This design was run with a modified .lib file in place of the original IHP SG13G2 PDK's. Gate delays, capacitances and power were changed (see the excerpt below), so these are not the results of the original IHP SG13G2. The PDK's .lef, .gds and wire RC files are unchanged.

File: src/rtl/stage_writeback.sv
// stage_writeback: final pipeline stage driving the register-file write port, sequencing 32-bit results as two beats.
module stage_writeback #(
  parameter int DATA_W  = 16,
  parameter int ADDR_W  = 4,
  parameter int R0_ADDR = 0
) (
  input  logic                  clk,
  input  logic                  rst,
  input  logic                  halt_sys,
  input  logic                  in_valid,
  input  logic                  in_reg_wr,
  input  logic                  in_R0_en,
  input  logic                  in_mem2r,
  input  logic [2*DATA_W-1:0]   in_alu,
  input  logic [DATA_W-1:0]     in_mem_data,
  input  logic [7:0]            in_instr,
  output logic                  busy,
  output logic                  wr_en,
  output logic [ADDR_W-1:0]     wr_addr,
  output logic [DATA_W-1:0]     wr_data,
  output logic [2*DATA_W-1:0]   s3_data,
  output logic [7:0]            s3_instruction,
  output logic                  s3_R0_en,
  output logic [15:0]           retired_count
);
  typedef enum logic {IDLE, HIGH_PEND} state_t;
  state_t state, state_n;
  logic [DATA_W-1:0] hi_q, hi_n, low, wr_data_n;
  logic [ADDR_W-1:0] wr_addr_n;
  logic [2*DATA_W-1:0] s3_data_n;
  logic [7:0] s3_instr_n;
  logic [15:0] cnt_n;
  logic wr_en_n, s3_r0_n, accept;
  assign busy = (state == HIGH_PEND);
  assign low = in_mem2r ? in_mem_data : in_alu[DATA_W-1:0];
  assign accept = in_valid & ~busy & ~halt_sys;
  always_comb begin
    state_n    = state;
    hi_n       = hi_q;
    wr_en_n    = 1'b0;
    wr_addr_n  = wr_addr;
    wr_data_n  = wr_data;
    s3_data_n  = s3_data;
    s3_instr_n = s3_instruction;
    s3_r0_n    = s3_R0_en;
    cnt_n      = retired_count;
    if (busy && !halt_sys) begin
      wr_en_n   = 1'b1;
      wr_addr_n = ADDR_W'(R0_ADDR);
      wr_data_n = hi_q;
      state_n   = IDLE;
    end else if (accept) begin
      wr_en_n    = in_reg_wr;
      wr_addr_n  = in_instr[ADDR_W-1:0];
      wr_data_n  = low;
      s3_data_n  = {in_alu[2*DATA_W-1:DATA_W], low};
      s3_instr_n = in_instr;
      s3_r0_n    = in_R0_en;
      cnt_n      = retired_count + 16'd1;
      hi_n       = (in_reg_wr & in_R0_en) ? in_alu[2*DATA_W-1:DATA_W] : hi_q;
      state_n    = (in_reg_wr & in_R0_en) ? HIGH_PEND : IDLE;
    end
  end
  always_ff @(posedge clk or posedge rst) begin
    if (rst) begin
      state          <= IDLE;
      hi_q           <= '0;
      wr_en          <= 1'b0;
      wr_addr        <= '0;
      wr_data        <= '0;
      s3_data        <= '0;
      s3_instruction <= '0;
      s3_R0_en       <= 1'b0;
      retired_count  <= '0;
    end else begin
      state          <= state_n;
      hi_q           <= hi_n;
      wr_en          <= wr_en_n;
      wr_addr        <= wr_addr_n;
      wr_data        <= wr_data_n;
      s3_data        <= s3_data_n;
      s3_instruction <= s3_instr_n;
      s3_R0_en       <= s3_r0_n;
      retired_count  <= cnt_n;
    end
  end
endmodule

File: config.mk
export PLATFORM = ihp-sg13g2
export DESIGN_NAME = stage_writeback
export DESIGN_NICKNAME = d
export VERILOG_FILES = /design/src/rtl/stage_writeback.sv
export SDC_FILE = /design/constraint.sdc
export NUM_CORES = 1
export LEC_CHECK = 0
export BUFFER_PORTS_ARGS = -buffer_cell sg13g2_buf_2
export CORE_UTILIZATION = 55
export CTS_CLUSTER_SIZE = 8
export DETAILED_ROUTE_END_ITERATION = 8
export LIB_FILES = /design/modified/sg13g2_stdcell_typ_1p20V_25C.lib
export MAX_ROUTING_LAYER = Metal4
export PLACE_DENSITY = 0.9
export SYNTH_ARGS = -nofsm -noshare
export SYNTH_HDL_FRONTEND = slang
export SYNTH_SLANG_ARGS = --single-unit
File: constraint.sdc
create_clock -name clk -period 6.25 [get_ports clk]
set_clock_uncertainty 0.15 [all_clocks]
set_input_delay 0.625 -clock clk [delete_from_list [all_inputs] [get_ports clk]]
set_output_delay 0.625 -clock clk [all_outputs]
set_load 0.005 [all_outputs]
File: ihp-sg13g2_excerpts/config.mk
# From ihp-sg13g2/config.mk (excerpt)
# The design's config.mk overrides what is set with ?=.
export DONT_USE_CELLS += \
sg13g2_lgcp_1 \
sg13g2_sighold \
sg13g2_slgcp_1 \
sg13g2_dfrbp_2
export MIN_ROUTING_LAYER    ?= Metal2
export MAX_ROUTING_LAYER    ?= Metal5
File: ihp-sg13g2_excerpts/tech.lef
# From ihp-sg13g2/lef/sg13g2_tech.lef (excerpt)
LAYER Metal2
  TYPE ROUTING ;
  DIRECTION VERTICAL ;
  PITCH 0.48 ;
  WIDTH 0.20 ;
END Metal2
LAYER Metal3
  TYPE ROUTING ;
  DIRECTION HORIZONTAL ;
  PITCH 0.42 ;
  WIDTH 0.20 ;
END Metal3
LAYER Metal4
  TYPE ROUTING ;
  DIRECTION VERTICAL ;
  PITCH 0.48 ;
  WIDTH 0.20 ;
END Metal4
LAYER Metal5
  TYPE ROUTING ;
  DIRECTION HORIZONTAL ;
  PITCH 0.42 ;
  WIDTH 0.20 ;
END Metal5
# From ihp-sg13g2/lef/sg13g2_stdcell.lef (excerpt)
SITE CoreSite
  CLASS CORE ;
  SIZE 0.48 BY 3.78 ;
END CoreSite
File: ihp-sg13g2_excerpts/setRC.tcl
# From ihp-sg13g2/setRC.tcl (excerpt)
# kohm/um and pF/um, for estimates until the routed wires are extracted.
set_layer_rc -layer Metal2 -resistance 2.53519E-03 -capacitance 1.69121E-04
set_layer_rc -layer Metal3 -resistance 1.54329E-03 -capacitance 1.82832E-04
set_layer_rc -layer Metal4 -resistance 6.31424E-04 -capacitance 1.66454E-04
set_layer_rc -layer Metal5 -resistance 6.84051E-04 -capacitance 8.57431E-05
set_wire_rc -signal -resistance 2.07259E-03 -capacitance 1.73072E-04
set_wire_rc -clock -resistance 2.48603E-03 -capacitance 1.44812E-04
File: ihp-sg13g2_excerpts/modified/cells.lib
/* Modified .lib (not the original IHP SG13G2 values) */
/* Excerpt of the modified library that the flow read. It holds, for a selection of cell families,
   the type with the most total area after synthesis of the first run. It also covers part of the
   worst setup path after layout of the first run. Some of that path's arcs have their delay table,
   with only the index points near the path's slews and loads. Of an arc's conditions, only those
   that set its delay on the path are kept. Further tables are examples, with their first few index
   points only. Everything else is left out. */
/* /design/modified/sg13g2_stdcell_typ_1p20V_25C.lib (modified) */
library (sg13g2_stdcell_typ_1p20V_25C) {
  delay_model : table_lookup;
  capacitive_load_unit (1,pf);
  leakage_power_unit : "1pW";
  time_unit : "1ns";
  voltage_unit : "1V";
  nom_voltage : 1.2;
  power_lut_template (POWER_7x7ds1) {
    variable_1 : input_transition_time;
    variable_2 : total_output_net_capacitance;
  }
  lu_table_template (TIMING_DELAY_7x7ds1) {
    variable_1 : input_net_transition;
    variable_2 : total_output_net_capacitance;
  }
  power_lut_template (passive_POWER_7x1ds1) {
    variable_1 : input_transition_time;
  }
  cell (sg13g2_a22oi_1) {
    area : 10.8486;
    cell_leakage_power : 91.6509;
    pin (Y) {
      direction : "output";
      function : "!((A1*A2)+(B1*B2))";
      timing () {
        related_pin : "A1";
        timing_sense : negative_unate;
        timing_type : combinational;
        cell_rise (TIMING_DELAY_7x7ds1) {
          index_1 ("0.0186, 0.0966, 0.174");
          index_2 ("0.001, 0.0234, 0.039");
          values ( \
            "0.0713794, 0.244926, 0.363978", \
            "0.108277, 0.28889, 0.408434", \
            "0.130219, 0.325484, 0.446098" \
          );
        }
      }
    }
    pin (A1) {
      direction : "input";
      capacitance : 0.00304154;
      rise_capacitance : 0.00301896;
      fall_capacitance : 0.00306412;
    }
    pin (A2) {
      direction : "input";
      capacitance : 0.00303378;
      rise_capacitance : 0.00308412;
      fall_capacitance : 0.00298344;
    }
    pin (B1) {
      direction : "input";
      capacitance : 0.00297711;
      rise_capacitance : 0.00311155;
      fall_capacitance : 0.00284269;
    }
    pin (B2) {
      direction : "input";
      capacitance : 0.00295508;
      rise_capacitance : 0.00301721;
      fall_capacitance : 0.00289296;
    }
  }
  cell (sg13g2_and2_1) {
    area : 9.072;
    cell_leakage_power : 97.7031;
    pin (X) {
      direction : "output";
      function : "(A*B)";
      timing () {
        related_pin : "A";
        timing_sense : positive_unate;
        timing_type : combinational;
        cell_rise (TIMING_DELAY_7x7ds1) {
          index_1 ("0.0186, 0.0966, 0.174");
          index_2 ("0.001, 0.0234, 0.039");
          values ( \
            "0.0563529, 0.11482, 0.151967", \
            "0.0837141, 0.143008, 0.180091", \
            "0.101669, 0.161666, 0.198941" \
          );
        }
      }
    }
    pin (A) {
      direction : "input";
      capacitance : 0.00284767;
      rise_capacitance : 0.00284969;
      fall_capacitance : 0.00284563;
    }
    pin (B) {
      direction : "input";
      capacitance : 0.00284045;
      rise_capacitance : 0.00290024;
      fall_capacitance : 0.00278067;
    }
  }
  cell (sg13g2_buf_1) {
    area : 7.2576;
    pin (X) {
      direction : "output";
      function : "A";
      timing () {
        related_pin : "A";
        timing_sense : positive_unate;
        timing_type : combinational;
        cell_rise (TIMING_DELAY_7x7ds1) {
          index_1 ("0.0186, 0.0966, 0.174, 0.3294, 0.6408, 1.263");
          index_2 ("0.0234, 0.039, 0.0648");
          values ( \
            "0.167207, 0.230392, 0.334688", \
            "0.216381, 0.279669, 0.3838", \
            "0.24763, 0.310797, 0.415105", \
            "0.293921, 0.35697, 0.460806", \
            "0.361062, 0.42357, 0.527274", \
            "0.456999, 0.519394, 0.62227" \
          );
        }
      }
    }
    pin (A) {
      direction : "input";
      capacitance : 0.00203705;
      rise_capacitance : 0.00206346;
      fall_capacitance : 0.00201065;
    }
  }
  cell (sg13g2_buf_2) {
    area : 9.072;
    pin (X) {
      direction : "output";
      function : "A";
      timing () {
        related_pin : "A";
        timing_sense : positive_unate;
        timing_type : combinational;
        cell_fall (TIMING_DELAY_7x7ds1) {
          index_1 ("0.0186, 0.0966, 0.174");
          index_2 ("0.001, 0.0468");
          values ( \
            "0.0885192, 0.177724", \
            "0.141127, 0.232216", \
            "0.175714, 0.269565" \
          );
        }
      }
    }
    pin (A) {
      direction : "input";
      capacitance : 0.00235733;
      rise_capacitance : 0.0023967;
      fall_capacitance : 0.00231797;
    }
  }
  cell (sg13g2_buf_8) {
    area : 23.5872;
    cell_leakage_power : 367.126;
    pin (X) {
      direction : "output";
      function : "A";
    }
    pin (A) {
      direction : "input";
      capacitance : 0.0077092;
      rise_capacitance : 0.00783797;
      fall_capacitance : 0.00758045;
    }
  }
  cell (sg13g2_dfrbpq_1) {
    area : 48.9888;
    cell_leakage_power : 357.361;
    pin (Q) {
      direction : "output";
      function : "IQ";
      timing () {
        related_pin : "CLK";
        timing_sense : non_unate;
        timing_type : rising_edge;
        cell_rise (TIMING_DELAY_7x7ds1) {
          index_1 ("0.0186, 0.0966");
          index_2 ("0.001, 0.0234, 0.039");
          values ( \
            "0.143807, 0.203832, 0.243682", \
            "0.178372, 0.238926, 0.278883" \
          );
        }
      }
    }
    pin (CLK) {
      direction : "input";
      capacitance : 0.0025758;
      rise_capacitance : 0.0027615;
      fall_capacitance : 0.00235916;
      internal_power () {
        rise_power (passive_POWER_7x1ds1) {
          index_1 ("0.0186, 0.0966, 0.174");
          values ( \
            "0.00740136, 0.00714254, 0.00716022" \
          );
        }
      }
    }
    pin (D) {
      direction : "input";
      capacitance : 0.00132025;
      rise_capacitance : 0.00131086;
      fall_capacitance : 0.00132964;
    }
    pin (RESET_B) {
      direction : "input";
      capacitance : 0.00473059;
      rise_capacitance : 0.00473983;
      fall_capacitance : 0.00472289;
    }
    ff (IQ,IQN) {
      clear : "RESET_B'";
      clocked_on : "CLK";
      next_state : "D";
    }
  }
  cell (sg13g2_inv_1) {
    area : 5.4432;
    cell_leakage_power : 35.9118;
    pin (Y) {
      direction : "output";
      function : "!(A)";
      timing () {
        related_pin : "A";
        timing_sense : negative_unate;
        timing_type : combinational;
        cell_rise (TIMING_DELAY_7x7ds1) {
          index_1 ("0.0186, 0.0966, 0.174");
          index_2 ("0.001, 0.0234");
          values ( \
            "0.0306414, 0.126496", \
            "0.0593518, 0.189795", \
            "0.0736944, 0.239935" \
          );
        }
      }
    }
    pin (A) {
      direction : "input";
      capacitance : 0.00306817;
      rise_capacitance : 0.00312354;
      fall_capacitance : 0.00301281;
    }
  }
  cell (sg13g2_mux2_1) {
    area : 18.144;
    cell_leakage_power : 179.827;
    pin (X) {
      direction : "output";
      function : "(!S*A0)+(S*A1)";
      timing () {
        related_pin : "S";
        timing_sense : negative_unate;
        timing_type : combinational;
        when : "(A0 * !A1)";
        cell_fall (TIMING_DELAY_7x7ds1) {
          index_1 ("0.174, 0.3294, 0.6408");
          index_2 ("0.001, 0.0234, 0.039");
          values ( \
            "0.212593, 0.285068, 0.325106", \
            "0.24616, 0.318739, 0.358667", \
            "0.295259, 0.367864, 0.407897" \
          );
        }
      }
      internal_power () {
        related_pin : "S";
        rise_power (POWER_7x7ds1) {
          index_1 ("0.0186, 0.0966, 0.174");
          index_2 ("0.001, 0.0234, 0.039");
          values ( \
            "0.0061722, 0.00643101, 0.00644971", \
            "0.00611009, 0.00635578, 0.00639549", \
            "0.00608888, 0.00628642, 0.0063283" \
          );
        }
      }
    }
    pin (A0) {
      direction : "input";
      capacitance : 0.00361472;
      rise_capacitance : 0.00366991;
      fall_capacitance : 0.0035595;
    }
    pin (A1) {
      direction : "input";
      capacitance : 0.00374999;
      rise_capacitance : 0.00380497;
      fall_capacitance : 0.00369502;
    }
    pin (S) {
      direction : "input";
      capacitance : 0.0065654;
      rise_capacitance : 0.00662557;
      fall_capacitance : 0.00650524;
    }
  }
  cell (sg13g2_nand2_1) {
    area : 7.2576;
    cell_leakage_power : 51.1847;
    pin (Y) {
      direction : "output";
      function : "!(A*B)";
    }
    pin (A) {
      direction : "input";
      capacitance : 0.00308795;
      rise_capacitance : 0.00313257;
      fall_capacitance : 0.00304332;
    }
    pin (B) {
      direction : "input";
      capacitance : 0.00318659;
      rise_capacitance : 0.00331275;
      fall_capacitance : 0.00306041;
    }
  }
  cell (sg13g2_nand2b_2) {
    area : 14.5152;
    pin (Y) {
      direction : "output";
      function : "!(!A_N*B)";
      timing () {
        related_pin : "A_N";
        timing_sense : positive_unate;
        timing_type : combinational;
        cell_fall (TIMING_DELAY_7x7ds1) {
          index_1 ("0.0186, 0.0966");
          index_2 ("0.001, 0.0468");
          values ( \
            "0.119583, 0.267291", \
            "0.17379, 0.321816" \
          );
        }
      }
    }
    pin (A_N) {
      direction : "input";
      capacitance : 0.00235366;
      rise_capacitance : 0.00238834;
      fall_capacitance : 0.00231899;
    }
    pin (B) {
      direction : "input";
      capacitance : 0.00600876;
      rise_capacitance : 0.00610797;
      fall_capacitance : 0.00590955;
    }
  }
  cell (sg13g2_nor2_1) {
    area : 7.2576;
    cell_leakage_power : 45.6079;
    pin (Y) {
      direction : "output";
      function : "!(A+B)";
    }
    pin (A) {
      direction : "input";
      capacitance : 0.00288865;
      rise_capacitance : 0.00286157;
      fall_capacitance : 0.00291572;
    }
    pin (B) {
      direction : "input";
      capacitance : 0.00277311;
      rise_capacitance : 0.00284313;
      fall_capacitance : 0.00270307;
    }
  }
  cell (sg13g2_nor2_2) {
    area : 10.8864;
    pin (Y) {
      direction : "output";
      function : "!(A+B)";
      timing () {
        related_pin : "B";
        timing_sense : negative_unate;
        timing_type : combinational;
        cell_rise (TIMING_DELAY_7x7ds1) {
          index_1 ("0.0186, 0.0966");
          index_2 ("0.0234, 0.039");
          values ( \
            "0.137058, 0.200065", \
            "0.183874, 0.248296" \
          );
        }
      }
    }
    pin (A) {
      direction : "input";
      capacitance : 0.00551315;
      rise_capacitance : 0.00546972;
      fall_capacitance : 0.00555659;
    }
    pin (B) {
      direction : "input";
      capacitance : 0.0053241;
      rise_capacitance : 0.00546356;
      fall_capacitance : 0.00518463;
    }
  }
  cell (sg13g2_o21ai_1) {
    area : 9.072;
    cell_leakage_power : 75.984;
    pin (Y) {
      direction : "output";
      function : "!((A1+A2)*B1)";
      timing () {
        related_pin : "A1";
        timing_sense : negative_unate;
        timing_type : combinational;
        cell_rise (TIMING_DELAY_7x7ds1) {
          index_1 ("0.0186, 0.0966");
          index_2 ("0.001, 0.0234, 0.039");
          values ( \
            "0.104273, 0.348858, 0.516335", \
            "0.148743, 0.39941, 0.567328" \
          );
        }
      }
    }
    pin (A1) {
      direction : "input";
      capacitance : 0.00320297;
      rise_capacitance : 0.00329097;
      fall_capacitance : 0.00311497;
    }
    pin (A2) {
      direction : "input";
      capacitance : 0.00317357;
      rise_capacitance : 0.00335116;
      fall_capacitance : 0.00299598;
    }
    pin (B1) {
      direction : "input";
      capacitance : 0.00304915;
      rise_capacitance : 0.00313464;
      fall_capacitance : 0.00296366;
    }
  }
  cell (sg13g2_xnor2_1) {
    area : 14.5152;
    cell_leakage_power : 126.599;
    pin (Y) {
      direction : "output";
      function : "!(A^B)";
      timing () {
        related_pin : "A";
        timing_sense : non_unate;
        timing_type : combinational;
        cell_rise (TIMING_DELAY_7x7ds1) {
          index_1 ("0.0186, 0.0966, 0.174");
          index_2 ("0.001, 0.0234");
          values ( \
            "0.0511323, 0.17523", \
            "0.0770215, 0.205468", \
            "0.0931044, 0.231585" \
          );
        }
      }
      internal_power () {
        related_pin : "B";
        rise_power (POWER_7x7ds1) {
          index_1 ("0.0186, 0.0966, 0.174");
          index_2 ("0.001, 0.0234, 0.039");
          values ( \
            "0.00779557, 0.00776317, 0.00758631", \
            "0.00746512, 0.00761962, 0.00758207", \
            "0.00747059, 0.00763328, 0.00757939" \
          );
        }
      }
    }
    pin (A) {
      direction : "input";
      capacitance : 0.00764563;
      rise_capacitance : 0.00769077;
      fall_capacitance : 0.0076005;
    }
    pin (B) {
      direction : "input";
      capacitance : 0.0069201;
      rise_capacitance : 0.00694907;
      fall_capacitance : 0.00689113;
    }
  }
}
(results with the modified .lib)
# Word level (Yosys, flattened, before mapping)
# Cells that the tools add are included.
[op_classes] muxes=10 n_reduce_logical=5 bitwise=6 addsub=1
[ops] op="$mux W16" n=3
[ops] op="$add A16 B1 Y16 const B" n=1
[ops] op="$mux W4" n=2
[ops] op="$mux W1" n=5
[ops] op="$and A1 B1 Y1" n=3
[ops] op="$not A1 Y1" n=3
[ops] op="$reduce_and A3 Y1" n=1
[ops] op="$reduce_and A2 Y1" n=1
[ops] op="$reduce_bool A2 Y1" n=1
[ops] op="$logic_and A1 B1 Y1" n=1
[ops] op="$logic_not A1 Y1" n=1
[word_totals] wordCells=31 in_bits=63 ff_bits=95

# Longest topological paths before layout
# Gate-level depths: netlist of the first run.
[depth] word_depth=5 mapped_depth=8

# Worst setup path after synthesis of the first run
# Ideal clock, no wire load.
[synth_timing] kind="input to register" start="input halt_sys" end="register hi_q[0]" arrival_ns=1.675 path_buffers=4 required_ns=5.987 path_slack_ns=4.312 stages=8 cell_sequence="buf_8 > nand2b_2 > nor2_2 > buf_8 > and3_1 > buf_8 > buf_8 > mux2_1"
[synth_between] elab_chain_len=4 word_cells_on_any_way=6 cone_classes="3 x bitwise; 3 x reduce/logical"
[synth_rtl] item="from (decl)" line_no="9" rtl="input logic halt_sys,"
[synth_rtl] item="$logic_not A1 Y1" line_no="47" rtl="if (busy && !halt_sys) begin"
[synth_rtl] item="$logic_and A1 B1 Y1" line_no="47"
[synth_rtl] item="$not A1 Y1 (no line)"
[synth_rtl] item="$reduce_and A3 Y1 (no line) (*)"
[synth_rtl] item="to (signal assigned)" line_no="77" rtl="hi_q <= hi_n;"
[synth_rtl] item="to (decl)" line_no="28" rtl="logic [DATA_W-1:0] hi_q, hi_n, low, wr_data_n;"
# Every way passes the cells marked *; elsewhere a longest branch is shown, timed or not.
# A chain may end at the register's enable or synchronous reset.

# Final worst setup path of the first run
[layout_timing] start="input halt_sys" end="register s3_data[25]"
[layout_between] elab_chain_len=4 word_cells_on_any_way=6 cone_classes="3 x bitwise; 3 x reduce/logical"
[layout_rtl] item="$logic_not A1 Y1" line_no="47"
[layout_rtl] item="$logic_and A1 B1 Y1" line_no="47"
[layout_rtl] item="$not A1 Y1 (no line)"
[layout_rtl] item="$reduce_and A2 Y1 (no line) (*)"
[layout_rtl] item="to (signal assigned)" line_no="81" rtl="s3_data <= s3_data_n;"
[layout_rtl] item="to (decl)" line_no="21" rtl="output logic [2*DATA_W-1:0] s3_data,"
# Marked as above.

# The excerpt's cells in the synthesized netlist of the first run
[synth_cells_by_type] cell_type="dfrbpq_1" n=95 total_area_um2=4653.9
[synth_cells_by_type] cell_type="mux2_1" n=73 total_area_um2=1324.5
[synth_cells_by_type] cell_type="xnor2_1" n=15 total_area_um2=217.7
[synth_cells_by_type] cell_type="a22oi_1" n=20 total_area_um2=217.0
[synth_cells_by_type] cell_type="o21ai_1" n=21 total_area_um2=190.5
[synth_cells_by_type] cell_type="nand2_1" n=25 total_area_um2=181.4
[synth_cells_by_type] cell_type="buf_8" n=5 total_area_um2=117.9
[synth_cells_by_type] cell_type="buf_2" n=8 total_area_um2=72.6
[synth_cells_by_type] cell_type="buf_1" n=6 total_area_um2=43.5
[synth_cells_by_type] cell_type="inv_1" n=4 total_area_um2=21.8
[synth_cells_by_type] cell_type="nor2_1" n=3 total_area_um2=21.8
[synth_cells_by_type] cell_type="nor2_2" n=2 total_area_um2=21.8
[synth_cells_by_type] cell_type="and2_1" n=2 total_area_um2=18.1
[synth_cells_by_type] cell_type="nand2b_2" n=1 total_area_um2=14.5
[synth_cells_by_type] cell_type="other types (8)" n=18 total_area_um2=206.8
[synth_cells_by_type] cell_type="total" n=298 total_area_um2=7324.0

# Cell delays on the worst setup path of the routed design of the first run
# Loads are pin plus wire capacitance. Wire resistance can move a delay away from a plain table lookup.
[layout_path_start] kind="input to register" port_arrival_ns=0.6250
[layout_arcs] cell_type="buf_2" pins="A->X" edge_in_out="fall->fall" input_wire_delay_ns=0.0000 input_transition_ns=0.0000 fanout=2 output_load_pF=0.0144 arc_delay_ns=0.1018 out_arrival_ns=0.7268
[layout_arcs] cell_type="nand2b_2" pins="A_N->Y" edge_in_out="fall->fall" input_wire_delay_ns=0.0003 input_transition_ns=0.0485 fanout=2 output_load_pF=0.0123 arc_delay_ns=0.1769 out_arrival_ns=0.9040
[layout_arcs] cell_type="nor2_2" pins="B->Y" edge_in_out="fall->rise" input_wire_delay_ns=0.0001 input_transition_ns=0.0801 fanout=5 output_load_pF=0.0248 arc_delay_ns=0.1798 out_arrival_ns=1.0839
[layout_arcs] cell_type="buf_1" pins="A->X" edge_in_out="rise->rise" input_wire_delay_ns=0.0001 input_transition_ns=0.1665 fanout=7 output_load_pF=0.0594 arc_delay_ns=0.3899 out_arrival_ns=1.4738
[layout_arcs] cell_type="buf_1" pins="A->X" edge_in_out="rise->rise" input_wire_delay_ns=0.0006 input_transition_ns=0.3570 fanout=8 output_load_pF=0.0579 arc_delay_ns=0.4384 out_arrival_ns=1.9129
[layout_arcs] cell_type="buf_1" pins="A->X" edge_in_out="rise->rise" input_wire_delay_ns=0.0008 input_transition_ns=0.3489 fanout=8 output_load_pF=0.0616 arc_delay_ns=0.4513 out_arrival_ns=2.3650
[layout_arcs] cell_type="mux2_1" pins="S->X" edge_in_out="rise->fall" input_wire_delay_ns=0.0012 input_transition_ns=0.3701 fanout=1 output_load_pF=0.0036 arc_delay_ns=0.2609 out_arrival_ns=2.6271
[layout_capture] arrival_ns=2.6271 required_ns=6.4956 path_slack_ns=3.8686

(results with the modified .lib)
==> metrics, run 1 <==
Comb pwr share=15.3%; crit path cell chain=buf_2 > nand2b_2 > nor2_2 > buf_1 > buf_1 > buf_1 > mux2_1; status=complete, but fails checks; CTS tree=done; CP peak stage delay=0.45 ns; Hold Crit Start=retired_count[3]$_DFFE_PP0P_; post-route setup TNS=0 ns; stages on the worst setup path=7; drt via density=6.101; htree depth=4; Metal2 wire length=about 8.2 mm; post-route insts no fill=475; worst path required time=6.50 ns; relative slew slack=76.11%; internal power contribution=0.0009836 W; largest net degree at the start of global routing=17; antenna violations before repair=0; Die Wd=150.4 um; minimum clock period=~2.4 ns; Clock Latency Late Sink=~0.50 ns; Antenna Cells=0; Yosys warning total=1; Crit. Startpoint=halt_sys; Final Max Tran Viols=0; DRC violations left=0; Reg-to-Reg End=s3_data[25]$_DFFE_PP0P_; simple-gate share of the synthesized area=5.847%; gr usage total=approximately an eighth; CP bufs+invs=4; row cnt=30; R2R cell count=5; routed len/inst=31.57 um; max-cap viol count=0; most used cell, CP=buf_1; DP Wirelength=12.31 mm; routed wl Metal3=6.609 mm; PwrDens=around 140 mW/mm^2; CP startpoint kind=input pin; Synth Register Bits=95; Net Switching=0.0002709 W; final instance area=between 0.009 and 0.01 sq mm; RSZ-0062 raised after global routing=no; ANT nets after route=0; # IOs=142; compound-gate portion of the synthesized area=roughly 5.9%; Metal4 wire length=177 um; post-synthesis mux area share=a little under a fifth; Core ar.=0.01301 sq mm; Hold EP=retired_count[3]$_DFFE_PP0P_; Post-Synthesis Cells=298; clock buffer depth=2; die area=0.02262 sq mm; P_leak=243.5 nW; vias in the first global route=around 3200; global route overflow=0; CTS buffer count=17; CTS sink cnt=95; Sw Ratio=21.59%; Initial Utilization=a little under three fifths; fmax=419.9 MHz; WL final=15.00 mm; WHS Path Cells=1; drt first pass iters=4; cts hold-fix bufs=0; worst vdd ir=0.003295 V; Slew @ Worst Pin=0.5991 ns; r2r startpoint=busy$_DFFE_PP0P_; dpl cells=457; Hold Path Class=reg -> reg; P&R area growth vs syn=23.36%; Largest delay share family, worst path=buffers and inverters; synthesized area=approximately 0.0073 sq mm; CP max FO=8; Setup Fix Bufs, Post-CTS=0; Mean Syn Cell Area=around 25 sq um; XOR/XNOR Fraction of Synth Area=3.171%; flop2flop setup slack=4.03 ns; Min Hold Slack=0.1378 ns; Worst-path clk slew=about 0.060 ns; DRT iter0 DRCs=165; Tot Pwr=0.001255 W; Port-buffer cells=141; Synth cell types=22; clock power share=between 20% and 30%; largest family of logic cells by synthesized area=multiplexers; final hold vios=0; final setup fails=0; max-fanout violation count=1; via count=2898; tap cells=0; post-synthesis sequential area ratio=63.54%; GPL Wtd Cong=0.7388; CTS Root Cell=buf_4; Crit. End Element=flop; post_cts resized=0; layout cell share with drive strength beyond 1=34.11%; CP max-delay cell=buf_1; Layout Nets=539; fin crit share=38.10%; chip height=approximately 150 um; arrival time at the worst endpoint=2.63 ns; post-synthesis net count=~360; Flop pwr share=55.4%; CP Class=in -> reg; placed inst area=0.008638 sq mm; failing checks=max-fanout violations; global-route wire length before repair=22.69 mm
## stage by stage
step	worst slack, ns	util, %
3_3_place_gp	3.442	66.40
5_1_grt	3.715	69.46
4_1_cts	3.878	69.46
3_5_place_dp	3.354	66.40
6_report	3.869	69.46
2_1_floorplan	3.060	-
## worst max-delay path by stage
stage	slack (ns)	endpoint
6_report	3.87	s3_data[25]$_DFFE_PP0P_
5_1_grt	3.71	wr_data[2]$_DFFE_PP0P_
3_3_place_gp	3.44	s3_data[11]$_DFFE_PP0P_
3_5_place_dp	3.35	s3_data[25]$_DFFE_PP0P_
4_1_cts	3.88	wr_data[3]$_DFFE_PP0P_
2_1_floorplan	3.06	busy$_DFFE_PP0P_
## layout make-up
type | instances | area [sq um]
timing repair buffer | 178 | 1548
multi-input combinational | 180 | 2415
clock buffer | 17 | 391.9
inverter | 4 | 21.77
sequential | 95 | 4654
clock inverter | 1 | 5.443
fill | 571 | 3974
## registers in the layout, summed over array words and instances, names as in the netlist
signal          count
s3_instruction      8
s3_R0_en            1
hi_q               16
s3_data            32
busy                1
wr_data            16
wr_en               1
retired_count      16
wr_addr             4
## synth_stat cells
cell type	instances	share of area, %
nor4_2	1	0.30
xnor2_1	15	3.0
o21ai_1	21	2.6
a21o_1	1	0.17
nor2_1	3	0.30
buf_8	5	1.6
dfrbpq_1	95	64
nand4_1	7	1.0
buf_2	8	0.99
and4_1	1	0.20
xor2_1	1	0.20
and3_1	1	0.17
a21oi_1	1	0.12
nand3_1	5	0.62
and2_1	2	0.25
nor2_2	2	0.30
a22oi_1	20	3.0
nand2_1	25	2.5
buf_1	6	0.59
nand2b_2	1	0.20
mux2_1	73	18
inv_1	4	0.30
## power groups by stage
stage               clock network, W  logic [W]  registers (W)
floorplan                          0  0.0000768       0.000696
global placement                   0   0.000187       0.000700
detailed placement                 0   0.000195       0.000702
CTS                         0.000373   0.000195       0.000696
global route                0.000398   0.000211       0.000706
finish                      0.000367   0.000192       0.000695
## cells by family (layout without fill, tap and decap cells)
kind of cell,Yosys count,count (layout)
buffers and inverters,23,200
flip-flops,95,95
XOR/XNOR,16,16
multiplexers,73,73
AND/OR/NAND/NOR,48,48
AO/OA/AOI/OAI,43,43
## worst register-to-register path: cells and delay by family, from the launching register on
kind	cells	stage delay, ns
buf+inv	3	1.28
flops	1	0.23
simple gates	1	0.20
mux	1	0.26
## layer usage
layer | part of all wire, % | GRT usage, % | up-vias
Metal3 | 44 | 14.27 | 40
Metal5 | 0 | - | -
Metal4 | 1.2 | 0 | 0
Metal1 | - | - | 1494
Metal2 | 55 | 23.09 | 1364
## cells in the final DEF, fill, tap and decap left out
cell type,count
buf_2,141
dfrbpq_1,95
mux2_1,73
buf_1,37
nand2_1,25
o21ai_1,21
a22oi_1,20
buf_8,16
xnor2_1,15
nand4_1,7
inv_1,5
nand3_1,5
nor2_1,3
nor2_2,2
and2_1,2
nand2b_2,1
and3_1,1
nor4_2,1
xor2_1,1
and4_1,1
a21oi_1,1
a21o_1,1
buf_4,1
Note: power is estimated with default switching activity, not from simulation.
==> run 2: changes to the inputs <==
Settings changed: ABC_AREA set to 1, CORE_UTILIZATION 55 to 51, PLACE_DENSITY 0.9 to 0.85.
Clock period 6.25 ns to 2.3 ns, I/O delays scaled along.
(results with the modified .lib)
==> metrics, run 2 <==
ys flop type=dfrbpq_1; Worst-path clk slew=~0.05 ns; fin crit share=93.45%; Setup Fix Bufs, Post-CTS=0; Initial Utilization=53.44%; drt first pass iters=4; Synth cell types=21; routed wl Metal3=7.044 mm; post-synthesis net count=~400; PwrDens=351.5 mW/mm^2; CTS tree=done; drt via density=5.597; ANT nets after route=0; clock power share=between 20% and 30%; P&R area growth vs syn=35.90%; max-fanout violation count=1; CP Class=in -> reg; worst setup margin=0.1507 ns; relative slew slack=roughly 82%; # IOs=142; DRC violations left=0; RSZ-0062 raised after global routing=no; worst vdd ir=roughly 0.0070 V; flop2flop setup slack=0.33 ns; global-route wire length before repair=25.24 mm; via count=3179; Metal4 wire length=335 um; Sw Ratio=a little over a fifth; fin util=72.63%; Flop pwr share=54.4%; tap cells=0; CTS Root Cell=buf_4; failing checks=max-fanout violations; minimum clock period=2.149 ns; vias in the first global route=~3500; CTS sink cnt=95; most common cell after layout, fill and taps aside=buf_2; most frequent cell after synthesis=dfrbpq_1; Synth Register Bits=95; final setup fails=0; chip height=between 150 and 200 um; synthesized area=about 0.0072 sq mm; post-synthesis sequential area ratio=65.04%; number of flip-flops in the largest register=32; arrival time at the worst endpoint=2.38 ns; die area=0.02355 sq mm; routed len/inst=29.11 um; post-route setup TNS=0 ns; Die Wd=153.5 um; Slew @ Worst Pin=roughly 0.45 ns; Yosys top cell area share=between 60 and 70%; commonest non-fill, non-tap cells in the layout=buf_2 (142), dfrbpq_1 (95), dlygate4sd3_1 (44), o21ai_1 (43), mux2_1 (41); Area contributors post-synth=dfrbpq_1 (65%), mux2_1 (10%), o21ai_1 (5.5%); filler cell count=565; largest net degree at the start of global routing=17; Hold Path Class=in -> reg; P_leak=between 200 and 250 nW; Net Switching=0.0007279 W; fmax=465.3 MHz; DP Wirelength=12.59 mm; worst slack, placed=0.1782 ns; internal power contribution=0.002691 W; Mean Syn Cell Area=21.11 sq um; status=complete, but fails checks; htree depth=4; gr usage total=13.31%; Post-synth top cells=dfrbpq_1 (95), o21ai_1 (43), mux2_1 (41); Final Max Tran Viols=0; DRT iter0 DRCs=approximately 120; WL final=16.53 mm; Port-buffer cells=about 140; area leader, netlist=dfrbpq_1; Post-Synthesis Cells=339; Antenna Cells=0; CP startpoint kind=input pin; GPL Wtd Cong=0.7054; antenna violations before repair=0; Clock Latency Late Sink=0.49 ns; CP max FO=8; Metal2 wire length=9.153 mm; Layout Nets=632; cts hold-fix bufs=44; Crit. End Element=flop; most flop-heavy register=s3_data; final hold vios=0; row cnt=30; Comb pwr share=16.3%; Core ar.=0.01339 sq mm; clock buffer depth=2; Yosys warning total=1; CTS buffer count=17; global route overflow=0; layout cell share with drive strength beyond 1=between 20 and 30%; post_cts resized=0; worst path required time=2.53 ns; max-cap viol count=0
-- run 2: power groups by stage --
stage,Sequential [W],Combinational [W],Clock [W]
2_1_floorplan,0.00186,0.000189,0
3_3_place_gp,0.00187,0.000480,0
3_5_place_dp,0.00188,0.000502,0
4_1_cts,0.00186,0.000558,0.00101
5_1_grt,0.00188,0.000611,0.00108
6_report,0.00186,0.000557,0.00100
-- run 2: path summary, 6_finish.rpt --
| check | start | end | depth (start not counted) |
|---|---|---|---|
| worst min-delay path | in_mem_data[14] | wr_data[14]$_DFFE_PP0P_ | 4 |
| max in group asynchronous | rst | hi_q[8]$_DFFE_PP0P_ | 5 |
| worst max-delay path | halt_sys | s3_data[27]$_DFFE_PP0P_ | 8 |
| min in group asynchronous | rst | hi_q[14]$_DFFE_PP0P_ | 3 |
| worst max register to register | busy$_DFFE_PP0P_ | s3_data[27]$_DFFE_PP0P_ | 6 |
| worst min register to register | retired_count[9]$_DFFE_PP0P_ | retired_count[9]$_DFFE_PP0P_ | 1 |
-- run 2: cells by family (layout without fill, tap and decap cells) --
kind of cell | after synthesis | in the layout | share of synthesized area, %
compound gates | 50 | 50 | 6.463
xor+xnor | 14 | 14 | 2.840
buf+inv | 48 | 277 | 4.412
flops | 95 | 95 | 65.04
mux | 41 | 41 | 10.40
simple gates | 91 | 91 | 10.85
-- run 2: cell type report --
cell class	count	area [sq um]	share of cell area (%)
Timing Repair Buffer	226	2297	23.62
Clock inverter	1	5.443	0.05597
Clock buffer	17	391.9	4.030
Sequential cell	95	4654	47.85
Multi-Input combinational cell	196	2186	22.48
Inverter	33	190.5	1.959
-- run 2: critical path: stages --
cell           delay, ns
dlygate4sd3_1       0.50
buf_2               0.13
inv_2               0.06
nand3_1             0.12
buf_1               0.32
buf_1               0.31
buf_1               0.44
mux2_1              0.27
-- run 2: per-layer routing --
layer	up-vias	part of all wire, %	track usage [%]
Metal4	0	2.0	0.2710
Metal3	49	43	14.35
Metal5	-	0	-
Metal2	1478	55	24.99
Metal1	1652	-	-
-- run 2: through the flow --
| step | area (sq um) | hold slack (ns) | power [W] | cells |
|---|---|---|---|---|
| floorplan | 7158 | 0.1068 | 0.002046 | 339 |
| global placement | 8609 | 0.1123 | 0.002352 | 506 |
| detailed placement | 8609 | 0.1178 | 0.002379 | 506 |
| CTS | 9725 | 0.005677 | 0.003429 | 568 |
| global route | 9725 | 0.002019 | 0.003575 | 568 |
| finish | 9725 | 0.01575 | 0.003419 | 568 |
==> run 3: changes to the inputs <==
Settings changed: ABC_AREA 1 to unset, PLACE_DENSITY 0.85 to 0.84.
(results with the modified .lib)
==> metrics, run 3 (synthesized netlist as in run 1, its figures left out) <==
arrival time at the worst endpoint=2.14 ns; Antenna Cells=0; Final Max Tran Viols=0; final hold vios=0; tap cells=0; Slew @ Worst Pin=0.6552 ns; dpl cells=463; GPL Wtd Cong=approximately 0.69; Setup Fix Bufs, Post-CTS=0; global route overflow=0; CP startpoint kind=input pin; relative slew slack=73.87%; gr usage total=13.04%; P&R area growth vs syn=38.07%; commonest non-fill, non-tap cells in the layout=buf_2 (143), dfrbpq_1 (95), mux2_1 (73), dlygate4sd3_1 (61), buf_1 (39); row cnt=31; Layout Nets=606; final setup fails=0; Tot Pwr=0.003501 W; fin crit share=82.91%; DP Wirelength=~12 mm; most used cell, CP=buf_2; routed len/inst=30.37 um; placed inst area=0.008720 sq mm; chip height=154.8 um; die area=0.02398 sq mm; CP Class=in -> reg; via count=3175; most flop-heavy register=s3_data; RSZ-0062 raised after global routing=no; layout cell share with drive strength beyond 1=30.81%; Core ar.=0.01401 sq mm; post-route insts no fill=542; DRC violations left=0; max-cap viol count=0; filler cell count=551; crit path cell chain=dlygate4sd3_1 > buf_2 > nand2b_2 > nor4_2 > buf_2 > nand4_1 > xnor2_1; drt first pass iters=4; Clock Latency Late Sink=0.49 ns; failing checks=max-fanout violations; CTS tree=done; CTS Root Cell=buf_4; PwrDens=346.2 mW/mm^2; DRT iter0 DRCs=157; cts hold-fix bufs=61; CP max FO=7; FF/Latch Area=0.004654 sq mm; minimum clock period=about 1.9 ns; largest net degree at the start of global routing=17; Die Wd=154.8 um; CTS buffer count=17; post_cts resized=0; clock buffer depth=2; worst vdd ir=~0.0042 V; Hold Path Class=in -> reg; post-route setup TNS=0 ns; # IOs=142; Min Hold Slack=0.04550 ns; CTS sink cnt=95; ANT nets after route=0; drt via density=roughly 5.9; worst path required time=2.53 ns; WL final=between 15 and 20 mm; Initial Utilization=52.30%; max-fanout violation count=1; CP max-delay cell=dlygate4sd3_1; Port-buffer cells=roughly 140; P_leak=256.2 nW; CP peak stage delay=0.52 ns; number of flip-flops in the largest register=32; most common cell after layout, fill and taps aside=buf_2; Crit. End Element=flop; fmax=524.4 MHz; area of the multi-input gates=0.002415 sq mm; Worst-path clk slew=0.05 ns; final instance area=roughly 0.010 sq mm; status=complete, but fails checks; global-route wire length before repair=24.85 mm; antenna violations before repair=0; htree depth=4; vias in the first global route=3450
==> run 3: cell count changes in the layout (fill, tap and decap cells not counted), moves of 12 or more <==
cell           change
o21ai_1           -22
and2_1            -13
mux2_1            +32
inv_1             -26
a22oi_1           +15
dlygate4sd3_1     +17
nand3_1           -12
nor2b_1           -14
==> run 3: critical path, delay by kind of cell <==
family	cells	cell delay [ns]
xor gates and xnor gates	1	0.14
buffers and inverters	3	1.00
and+or+nand+nor	3	0.77
==> run 3: area by class of cell <==
type                            instances  area share, %
Sequential cell                        95          46.02
Timing Repair Buffer                  245          25.94
Multi-Input combinational cell        180          23.88
Clock buffer                           17          3.875
Inverter                                4         0.2332
Clock inverter                          1        0.05382
==> run 3: power breakdown <==
group | internal (W) | switching [W] | total, W
clock | 0.000634 | 0.000362 | 0.000996
sequential | 0.00174 | 0.000149 | 0.00189
combinational | 0.000375 | 0.000239 | 0.000613
==> run 3: path summary, 6_finish.rpt <==
kind	from	end	slack, ns	cells past startpoint
setup reg to reg	retired_count[0]$_DFFE_PP0P_	retired_count[7]$_DFFE_PP0P_	0.53	5
hold reg to reg	retired_count[15]$_DFFE_PP0P_	retired_count[15]$_DFFE_PP0P_	0.13	1
min in group asynchronous	rst	s3_data[12]$_DFFE_PP0P_	0.48	3
hold / removal	halt_sys	wr_en$_DFF_PP0_	0.05	3
setup / recovery	in_valid	retired_count[7]$_DFFE_PP0P_	0.39	7
max in group asynchronous	rst	s3_data[1]$_DFFE_PP0P_	0.73	5
==> run 3: metrics by stage <==
step	util [%]	setup slack, ns
after floorplan	-	0.5896
after global routing	72.21	0.3290
final	72.21	0.3931
after detailed placement	62.26	0.4460
after CTS	72.21	0.4032
after global placement	62.26	0.4983
==> run 3: layer usage <==
| layer | routed length, um | vias up | GRT usage, % | part of all wire (%) |
|---|---|---|---|---|
| Metal1 | - | 1632 | - | - |
| Metal3 | 6899 | 76 | 14.04 | 42 |
| Metal2 | 8983 | 1467 | 23.99 | 55 |
| Metal5 | 0 | - | - | 0 |
| Metal4 | 574 | 0 | 0.7811 | 3.5 |
